$ cat config.mk
export PLATFORM = ihp-sg13g2
export DESIGN_NAME = cabac_ctx_bank_flat
export DESIGN_NICKNAME = d
export VERILOG_FILES = /design/src/rtl/cabac_ctx_bank_if.sv /design/src/rtl/cabac_ctx_bank.sv /design/src/flat_wrapper.sv
export SDC_FILE = /design/constraint.sdc
export NUM_CORES = 2
export LEC_CHECK = 0
export ABC_AREA = 1
export BUFFER_PORTS_ARGS = -buffer_cell sg13g2_buf_4
export CAP_MARGIN = 25
export CORE_MARGIN = 24
export CORE_UTILIZATION = 53
export CTS_CLUSTER_DIAMETER = 80
export CTS_CLUSTER_SIZE = 5
export DETAILED_ROUTE_END_ITERATION = 16
export PLACE_DENSITY = 0.81
export SYNTH_ARGS = -nofsm -noshare
export SYNTH_HDL_FRONTEND = slang
export SYNTH_SLANG_ARGS = --single-unit
$ cat constraint.sdc
create_clock -name clk -period 2.25 [get_ports clk]
set_clock_uncertainty 0.2 [all_clocks]
set_input_delay 0.3375 -clock clk [delete_from_list [all_inputs] [get_ports clk]]
set_output_delay 0.3375 -clock clk [all_outputs]
set_load 0.02 [all_outputs]
$ cat src/rtl/cabac_ctx_bank_if.sv
// Port bundle for the CABAC context bank: init control, initValue ROM and decoder access.
interface cabac_ctx_bank_if #(parameter int IDX_W = 6);
  logic             i_init_start;
  logic [5:0]       i_slice_qp;
  logic [1:0]       i_slice_type;
  logic             i_init_flag;
  logic [IDX_W+1:0] o_rom_addr;
  logic [7:0]       i_rom_data;
  logic             o_init_busy;
  logic             o_init_done;
  logic [IDX_W-1:0] i_rd_idx;
  logic [6:0]       o_rd_state;
  logic             i_wr_en;
  logic [IDX_W-1:0] i_wr_idx;
  logic [6:0]       i_wr_state;
  logic             i_save;
  logic             i_restore;

  modport master (
    output i_init_start, i_slice_qp, i_slice_type, i_init_flag, i_rom_data,
           i_rd_idx, i_wr_en, i_wr_idx, i_wr_state, i_save, i_restore,
    input  o_rom_addr, o_init_busy, o_init_done, o_rd_state
  );

  modport slave (
    input  i_init_start, i_slice_qp, i_slice_type, i_init_flag, i_rom_data,
           i_rd_idx, i_wr_en, i_wr_idx, i_wr_state, i_save, i_restore,
    output o_rom_addr, o_init_busy, o_init_done, o_rd_state
  );
endinterface

$ cat src/rtl/cabac_ctx_bank.sv
// CABAC context-model store: streaming init from initValue ROM plus a shadow snapshot bank.
//   state | meaning
//   IDLE  | waiting for init_start; decoder access enabled
//   RUN   | issuing ROM addresses 0..CTX_COUNT-1, one per cycle
//   DRAIN | two cycles letting the last pipeline entries reach the bank
module cabac_ctx_bank #(
  parameter int CTX_COUNT = 42,
  parameter int IDX_W     = 6
) (
  input logic             clk,
  input logic             rst,
  cabac_ctx_bank_if.slave bus
);
  typedef enum logic [1:0] {IDLE, RUN, DRAIN} state_t;

  localparam logic [1:0]       I_SLICE  = 2'd2;
  localparam logic [IDX_W-1:0] LAST_IDX = IDX_W'(CTX_COUNT - 1);
  localparam logic [IDX_W:0]   CTX_LIM  = (IDX_W+1)'(CTX_COUNT);

  state_t           state_q, state_d;
  logic [IDX_W-1:0] idx_q, idx_d;
  logic [1:0]       type_q, type_d;
  logic [5:0]       qpc_q, qpc_d;
  logic             drain_q, drain_d;
  logic             done_q, done_d;
  logic             issue, start, busy;

  logic             v1, v2;
  logic [IDX_W-1:0] idx1, idx2;
  logic [7:0]       iv1;
  logic signed [6:0]  m1;
  logic signed [7:0]  n1, n2;
  logic signed [12:0] m_ext, q_ext, prod_d, prod2;
  logic signed [9:0]  p2, sum2;
  logic [6:0]       pre, init_state;

  logic [6:0] live   [CTX_COUNT];
  logic [6:0] shadow [CTX_COUNT];
  logic       wr_ok;

  assign start = bus.i_init_start;
  assign busy  = (state_q != IDLE);

  always_ff @(posedge clk or negedge rst) begin
    if (!rst) begin
      state_q <= IDLE;
      idx_q   <= '0;
      type_q  <= '0;
      qpc_q   <= '0;
      drain_q <= 1'b0;
      done_q  <= 1'b0;
    end else begin
      state_q <= state_d;
      idx_q   <= idx_d;
      type_q  <= type_d;
      qpc_q   <= qpc_d;
      drain_q <= drain_d;
      done_q  <= done_d;
    end
  end

  // A start pulse always wins, including mid-init where it restarts from index 0.
  always_comb begin
    state_d = state_q;
    idx_d   = idx_q;
    type_d  = type_q;
    qpc_d   = qpc_q;
    drain_d = drain_q;
    done_d  = done_q;
    issue   = 1'b0;
    if (start) begin
      state_d = RUN;
      idx_d   = '0;
      type_d  = (bus.i_slice_type == I_SLICE) ? 2'd0 : (bus.i_init_flag ? 2'd2 : 2'd1);
      qpc_d   = (bus.i_slice_qp > 6'd51) ? 6'd51 : bus.i_slice_qp;
      done_d  = 1'b0;
    end else begin
      case (state_q)
        RUN: begin
          issue = 1'b1;
          if (idx_q == LAST_IDX) begin
            state_d = DRAIN;
            drain_d = 1'b1;
          end else begin
            idx_d = idx_q + 1'b1;
          end
        end
        DRAIN: begin
          if (drain_q == 1'b0) begin
            state_d = IDLE;
            done_d  = 1'b1;
          end else begin
            drain_d = drain_q - 1'b1;
          end
        end
        default: ;
      endcase
    end
  end

  assign m1     = 7'({3'b000, iv1[7:4]} * 7'd5) - 7'd45;
  assign n1     = {1'b0, iv1[3:0], 3'b000} - 8'd16;
  assign m_ext  = {{6{m1[6]}}, m1};
  assign q_ext  = {7'b0, qpc_q};
  assign prod_d = m_ext * q_ext;

  always_ff @(posedge clk or negedge rst) begin
    if (!rst) begin
      v1    <= 1'b0;
      v2    <= 1'b0;
      idx1  <= '0;
      idx2  <= '0;
      iv1   <= '0;
      prod2 <= '0;
      n2    <= '0;
    end else begin
      v1    <= issue;
      v2    <= v1 && !start;
      idx1  <= idx_q;
      idx2  <= idx1;
      iv1   <= bus.i_rom_data;
      prod2 <= prod_d;
      n2    <= n1;
    end
  end

  // Product fits 13b; after the floor shift it fits 10b with room for the offset.
  assign p2   = 10'(prod2 >>> 4);
  assign sum2 = p2 + {{2{n2[7]}}, n2};
  assign pre  = (sum2 < 10'sd1) ? 7'd1 : (sum2 > 10'sd126) ? 7'd126 : sum2[6:0];
  assign init_state = pre[6] ? {pre[5:0], 1'b1} : {~pre[5:0], 1'b0};

  assign wr_ok = bus.i_wr_en && ({1'b0, bus.i_wr_idx} < CTX_LIM);

  always_ff @(posedge clk or negedge rst) begin
    if (!rst) begin
      for (int i = 0; i < CTX_COUNT; i++) begin
        live[i]   <= '0;
        shadow[i] <= '0;
      end
    end else if (!start) begin
      if (busy) begin
        if (v2) live[idx2] <= init_state;
      end else if (bus.i_restore) begin
        live <= shadow;
      end else begin
        if (bus.i_save) shadow <= live;
        // Same-cycle save sees the value being written.
        if (wr_ok) begin
          live[bus.i_wr_idx] <= bus.i_wr_state;
          if (bus.i_save) shadow[bus.i_wr_idx] <= bus.i_wr_state;
        end
      end
    end
  end

  assign bus.o_rom_addr  = {type_q, idx_q};
  assign bus.o_init_busy = busy;
  assign bus.o_init_done = done_q;
  assign bus.o_rd_state  = ({1'b0, bus.i_rd_idx} < CTX_LIM) ? live[bus.i_rd_idx] : 7'd0;
endmodule
$ cat src/flat_wrapper.sv
// flat-port wrapper written by rule: the top's interface ports become plain ports
module cabac_ctx_bank_flat 
#(
  parameter int CTX_COUNT = 42,
  parameter int IDX_W     = 6
)
  (clk, rst, bus_i_init_start, bus_i_slice_qp, bus_i_slice_type, bus_i_init_flag, bus_i_rom_data, bus_i_rd_idx, bus_i_wr_en, bus_i_wr_idx, bus_i_wr_state, bus_i_save, bus_i_restore, bus_o_rom_addr, bus_o_init_busy, bus_o_init_done, bus_o_rd_state);
  cabac_ctx_bank_if #(.IDX_W(IDX_W)) bus_i ();
  input logic clk;
  input logic rst;
  input wire logic [$bits(bus_i.i_init_start)-1:0] bus_i_init_start;
  input wire logic [$bits(bus_i.i_slice_qp)-1:0] bus_i_slice_qp;
  input wire logic [$bits(bus_i.i_slice_type)-1:0] bus_i_slice_type;
  input wire logic [$bits(bus_i.i_init_flag)-1:0] bus_i_init_flag;
  input wire logic [$bits(bus_i.i_rom_data)-1:0] bus_i_rom_data;
  input wire logic [$bits(bus_i.i_rd_idx)-1:0] bus_i_rd_idx;
  input wire logic [$bits(bus_i.i_wr_en)-1:0] bus_i_wr_en;
  input wire logic [$bits(bus_i.i_wr_idx)-1:0] bus_i_wr_idx;
  input wire logic [$bits(bus_i.i_wr_state)-1:0] bus_i_wr_state;
  input wire logic [$bits(bus_i.i_save)-1:0] bus_i_save;
  input wire logic [$bits(bus_i.i_restore)-1:0] bus_i_restore;
  output wire logic [$bits(bus_i.o_rom_addr)-1:0] bus_o_rom_addr;
  output wire logic [$bits(bus_i.o_init_busy)-1:0] bus_o_init_busy;
  output wire logic [$bits(bus_i.o_init_done)-1:0] bus_o_init_done;
  output wire logic [$bits(bus_i.o_rd_state)-1:0] bus_o_rd_state;
  assign bus_i.i_init_start = bus_i_init_start;
  assign bus_i.i_slice_qp = bus_i_slice_qp;
  assign bus_i.i_slice_type = bus_i_slice_type;
  assign bus_i.i_init_flag = bus_i_init_flag;
  assign bus_i.i_rom_data = bus_i_rom_data;
  assign bus_i.i_rd_idx = bus_i_rd_idx;
  assign bus_i.i_wr_en = bus_i_wr_en;
  assign bus_i.i_wr_idx = bus_i_wr_idx;
  assign bus_i.i_wr_state = bus_i_wr_state;
  assign bus_i.i_save = bus_i_save;
  assign bus_i.i_restore = bus_i_restore;
  assign bus_o_rom_addr = bus_i.o_rom_addr;
  assign bus_o_init_busy = bus_i.o_init_busy;
  assign bus_o_init_done = bus_i.o_init_done;
  assign bus_o_rd_state = bus_i.o_rd_state;
  cabac_ctx_bank #(.CTX_COUNT(CTX_COUNT), .IDX_W(IDX_W)) u_core (.clk(clk), .rst(rst), .bus(bus_i));
endmodule
### Word level (Yosys, flattened, before mapping)

Cells that the tools add are included.

* register bits after elaboration: 649
* word-level logic and storage cells: 190

* add/subtract/negate cells: 5
* multipliers: 2
* order comparisons: 10
* equality and inequality tests: 10
* multiplexer cells: 42
* bitwise operators: 7
* reductions and logical operators: 17

Operators by type and width (count)
* 294-bit two-way mux: 10
* 294-bit bitwise mux: 3
* 7-bit demux with 6-bit select: 2
* 7-bit two-way mux: 8
* 7-bit binary-select mux with 6-bit select: 1
* 6-bit two-way mux: 4
* 7-bit greater-or-equal comparator, second input constant: 3
* 6-bit inverter with 7-bit output: 3
* 7-bit by 1-bit less-than comparator with 1-bit output, second input constant: 2
* 7-bit by 7-bit multiplier with 13-bit output: 1
* 6-bit less-than comparator, second input constant: 2
* 3-bit AND reduction: 4
* 9-bit by 8-bit adder with 10-bit output: 1
* 10-bit by 8-bit greater-than comparator with 1-bit output, second input constant: 1
* 10-bit by 2-bit less-than comparator with 1-bit output, second input constant: 1
* 2-bit two-way mux: 5
* 2-bit nonzero test: 4
* 7-bit by 5-bit subtractor with 8-bit output, second input constant: 1
* 4-bit by 3-bit multiplier with 7-bit output, second input constant: 1
* 1-bit two-way mux: 7
* 7-bit by 6-bit subtractor with 7-bit output, second input constant: 1
* 6-bit by 1-bit adder with 6-bit output, second input constant: 1
* 6-bit == test, second input constant: 1
* 6-bit greater-than comparator, second input constant: 1
* 15 further kinds: 25

### Logic depth before layout (Yosys ltp)

* depth in word-level cells: 9
* depth in mapped cells: 31
* mapped depth without buffers: 29

### Least setup slack after synthesis

No wires, ideal clock.

* kind: register to register
* start: reg u_core.iv1[4]
* end: reg u_core.prod2[11]
* arrival time: 2.019 ns
* data required time: 1.932 ns
* slack: -0.087 ns
* cell stages (with the launch flop): 25
* path through: dfrbpq_1 -> buf_16 -> xor2_1 -> nand3_1 -> nand2_1 -> buf_8 -> inv_1 -> nor2_2 -> xnor2_1 -> nor2_2 -> inv_2 -> nand3_1 -> buf_2 -> nand2b_1 -> xnor2_1 -> xor2_1 -> nor2_1 -> a21oi_2 -> nand2_2 -> nand3_1 -> nand2_2 -> nand2_2 -> nand2_1 -> nand2_2 -> nand2_2

* word-level cells in the longest chain between the ends: 3

RTL lines
* from (decl): RTL line cabac_ctx_bank.sv:30 `logic [7:0] iv1;`
* from (signal assigned): RTL line cabac_ctx_bank.sv:121 `iv1 <= bus.i_rom_data;`
* 4-bit by 3-bit multiplier with 7-bit output: RTL line cabac_ctx_bank.sv:101 `assign m1 = 7'({3'b000, iv1[7:4]} * 7'd5) - 7'd45;`
* 7-bit by 6-bit subtractor with 7-bit output: RTL line cabac_ctx_bank.sv:101
* 7-bit by 7-bit multiplier with 13-bit output: RTL line cabac_ctx_bank.sv:105 `assign prod_d = m_ext * q_ext;`
* via u_core.prod_d[11]: RTL line cabac_ctx_bank.sv:33 `logic signed [12:0] m_ext, q_ext, prod_d, prod2;`
* to (signal assigned): RTL line cabac_ctx_bank.sv:122 `prod2 <= prod_d;`
* to (decl): RTL line cabac_ctx_bank.sv:33

The timed path passes the listed nets, and every way through them passes these cells.
A chain may end at the register's enable or synchronous reset.

### Final worst setup path

* start: reg u_core.prod2[8]
* end: reg u_core.live[289] (netlist bit)

* word-level cells in the longest chain between the ends: 9
* elaborated cells on any way between the ends: 10
* classes of those cells: 1 x add/sub; 2 x order compare; 6 x mux; 1 x bitwise

RTL lines
* 9-bit by 8-bit adder with 10-bit output (*): RTL line cabac_ctx_bank.sv:129 `assign sum2 = p2 + {{2{n2[7]}}, n2};`
* 10-bit by 8-bit greater-than comparator with 1-bit output: RTL line cabac_ctx_bank.sv:130 `assign pre = (sum2 < 10'sd1) ? 7'd1 : (sum2 > 10'sd126) ? 7'd126 : sum2[6:0];`
* 7-bit two-way mux: RTL line cabac_ctx_bank.sv:130
* 7-bit two-way mux (*): RTL line cabac_ctx_bank.sv:130
* 6-bit inverter: RTL line cabac_ctx_bank.sv:131 `assign init_state = pre[6] ? {pre[5:0], 1'b1} : {~pre[5:0], 1'b0};`
* 7-bit two-way mux (*): RTL line cabac_ctx_bank.sv:131
* 294-bit bitwise mux (*): RTL line cabac_ctx_bank.sv:143 `if (v2) live[idx2] <= init_state;`
* 294-bit two-way mux (*): RTL line cabac_ctx_bank.sv:143
* 294-bit two-way mux (*): RTL line cabac_ctx_bank.sv:142 `if (busy) begin`
* to (signal, indexed assignment): RTL line cabac_ctx_bank.sv:143
* to (signal assigned): RTL line cabac_ctx_bank.sv:145 `live <= shadow;`
* to (signal, indexed assignment): RTL line cabac_ctx_bank.sv:150 `live[bus.i_wr_idx] <= bus.i_wr_state;`
* to (decl): RTL line cabac_ctx_bank.sv:37 `logic [6:0] live [CTX_COUNT];`

Every way passes the cells marked *; elsewhere a longest branch is shown, timed or not. The select of a mux whose other input is x is not followed.

==> results_dict.tcl <==
set metrics [dict create \
    status "complete, but fails checks" \
    violations "hold timing, fanout limit, setup timing" \
    worstSetupPathType "reg2reg" \
    initial_utilization_pct 53.5 \
    syn-mean-instance-area_um2 13.0 \
    fillers 5800 \
    cp_max_fo 7 \
    grtUsageTotal_pct 14.9 \
    period_needed_ns 2.66 \
    final_cell_count_no_fill 6489 \
    first_global_vias 41944 \
    row_count 97 \
    cpPeakStageDelay_ns 0.20 \
    grt_max_degree 17 \
    first_pass_iters 5 \
    die_w_um 418 \
    synth_top_area_share_pct 43.5 \
    yosysTopAreaCell "dfrbpq_1" \
    dpl_worst_slack_ns -0.242 \
    maxSlewHeadroom_pct 79.4 \
    gp_congestion 0.534 \
    hold_viol_final 1 \
    fin_tns_setup_ns -80.06 \
    ys_top_cells_by_count "nand2_1, a21oi_1, dfrbpq_1" \
    ioPinCount 59 \
    critPathLaunch "u_core.prod2[8]$_DFF_PN0_" \
    drive_above_1_share_pct 14.7 \
    worstHoldStart "u_core.idx1[3]$_DFF_PN0_" \
    n_tap_cell 0 \
    ant_nets 0 \
    synth_nets 5602 \
    drv_fanout 1 \
    ys_warn_count 1 \
    netlist_area_um2 72400 \
    synth.most_common_cell "nand2_1" \
    whs_path_depth 0 \
    fin_crit_sh_pct 118 \
    multiInputGateArea_um2 34600 \
    ys_top_cells_by_area "dfrbpq_1, a21oi_1, nand2_1" \
    hold_ws_ns -0.00226 \
    hpwl_mm 147 \
    htree_num_levels 5 \
    grt_pass1_wl_mm 305 \
    root_buffer "buf_16" \
    crit_chain "xor2_1 > buf_1 > xnor2_1 > nand3_1 > nor3_2 > nand3_1 > nand2_2 > inv_2 > o21ai_1 > buf_2 > xnor2_1 > nor2b_2 > inv_4 > buf_16 > buf_16 > buf_16 > a22oi_1 > a21oi_1" \
    vdd_ir_drop_max_mv 16.7 \
    cts_buffers 179 \
    final_nets 6525 \
    reg2regPathDepth 18 \
    path_buf_inv 7 \
    final_area_um2 92700 \
    tritoncts "built" \
    holdCritPathClass "reg2reg" \
    regToRegStartpoint "u_core.prod2[8]$_DFF_PN0_" \
    finalSetupViolCount 307 \
    wl_per_cell_um 33.2 \
    yosysUniqueCellTypes 34 \
    synth-main-ff-cell "dfrbpq_1" \
    fp.dieH_um 418 \
    wl_mm 215 \
    dp.cells 6161 \
    clockBufferDepth 4 \
    crit_family "simple AND/OR/NAND/NOR gates" \
    cts.sinks 642 \
    cpMaxStageDelayCell "o21ai_1" \
    slew_violations 0 \
    grt-ovfl-total 0 \
    clk_latency_ns 0.41 \
    fin_total_pwr_w 0.0435 \
    drv_cap 0 \
    crit_arrival_ns 2.72 \
    min_to "u_core.idx2[3]$_DFF_PN0_" \
    dieArea_um2 174000 \
    path_clk_slew_ns 0.02 \
    crit_path_start_kind "flip-flop" \
    cp-end-kind "flip-flop" \
    syn_to_final_growth_pct 28.0 \
    seq_area_um2 31500 \
    leakagePower_nw 3550 \
    core_region_area_um2 135000 \
    drtIter0Drc 5846 \
    antenna_found_initial 0 \
    portBuffers 58 \
    via_per_inst 7.27 \
    crit_required_ns 2.31 \
    synth-seq-cells 642 \
    placed_area_um2 79000 \
    grt_setup_unrepaired "true" \
    cpMostUsedCell "buf_16" \
    ys_seq_area_share_pct 43.5 \
    n_antenna_cell 0 \
    post-route-drc-count 0 \
    num_vias 47177 \
    tightest_slew_ns 0.516 \
    max_freq_ghz 0.377 \
    rrSetupSlack_ns -0.41 \
    worst_slack_ns -0.406 \
    r2r-end "u_core.live[289]$_DFFE_PN0P_" \
    p_per_area_nw_per_um2 470 \
    synth_cells 5560 \
]
-- report_power, final --
group	internal [W]	switching [W]
Clock	0.0117	0.00467
Combinational	0.00624	0.00535
Sequential	0.0153	0.000217
-- worst register-to-register path: cells and delay by family, from the launching register on --
family | cells | stage delay [ns]
simple gates | 5 | 0.71
buf+inv | 7 | 0.65
compound gates | 3 | 0.40
xor+xnor | 3 | 0.36
flops | 1 | 0.18
-- layer usage --
metal	part of all wire, %	global-route usage (%)	wire length [µm]	up-vias
Metal4	15	2.32	32800	206
Metal2	42	35.6	91100	21645
Metal3	42	22.9	89600	4290
Metal1	-	-	-	21036
Metal5	0.90	0.117	1940	-
-- kinds of logic after synthesis --
logic type                count (synthesis)  share of synthesized area, %
buffers and inverters                  1171                          10.4
xor gates and xnor gates                 56                          1.12
and+or+nand+nor                        1701                          18.1
muxes                                     6                         0.150
DFF                                     642                          43.5
AOI/OAI and AO/OA                      1984                          26.7
-- sequential cells by signal (all words and copies together) (netlist names), 5 cells and up --
signal and count:
u_core.iv1 8, u_core.idx_q 6, u_core.idx1 6, u_core.qpc_q 6
u_core.idx2 6, u_core.shadow 294, u_core.n2 5, u_core.prod2 9
u_core.live 294
-- final cells by class --
| type | instances | area share, % |
|---|---|---|
| clock buffer | 185 | 8.93 |
| clock inverter | 2 | 0.0117 |
| inverter | 626 | 3.80 |
| multi-input combinational | 3747 | 37.3 |
| sequential | 642 | 34.0 |
| timing repair buffer | 1287 | 16.0 |
-- stage by stage --
| stage | utilization [%] | hold slack [ns] |
|---|---|---|
| floorplan | - | -0.0164 |
| global placement | 58.3 | -0.0155 |
| detailed placement | 58.4 | -0.0158 |
| CTS | 66.2 | 0.000429 |
| global route | 68.5 | 0.00661 |
| finish | 68.5 | -0.00226 |
-- layout by cell type, fill, tap and decap left out, drive strengths merged --
cell type,netlist,layout
nand3,146,146
nor2b,72,72
buf,545,1447
dlygate4sd3,0,25
a22oi,503,503
a21o,60,60
mux2,6,6
nor3,32,32
and2,21,21
or4,1,1
o21ai,562,562
nand3b,12,12
dfrbpq,642,642
nand2,856,856
nand4,7,7
nor2,510,510
nor4,3,3
or2,3,3
a21oi,822,822
inv,626,628
xor2,24,24
xnor2,32,32
nand2b,38,38
a221oi,37,37
-- worst max path at each step --
stage | cells after the start | to | slack (ns)
after global routing | 17 | u_core.live[162]$_DFFE_PN0P_ | -0.59
after floorplan | 24 | u_core.prod2[11]$_DFF_PN0_ | -0.03
after global placement | 27 | u_core.prod2[11]$_DFF_PN0_ | -0.14
final | 18 | u_core.live[289]$_DFFE_PN0P_ | -0.41
after CTS | 20 | u_core.live[80]$_DFFE_PN0P_ | -0.18
after detailed placement | 20 | u_core.live[122]$_DFFE_PN0P_ | -0.24
-- repair_timing --
item | CTS | global route
setup buffers | 61 | 77
hold buffers | 25 | 0
resized for setup | 246 | 359
hold endpoints to repair | 23 | 0
pin swaps | 114 | 203
setup endpoints to repair | 284 | 311
(Power assumes the default switching activity.)
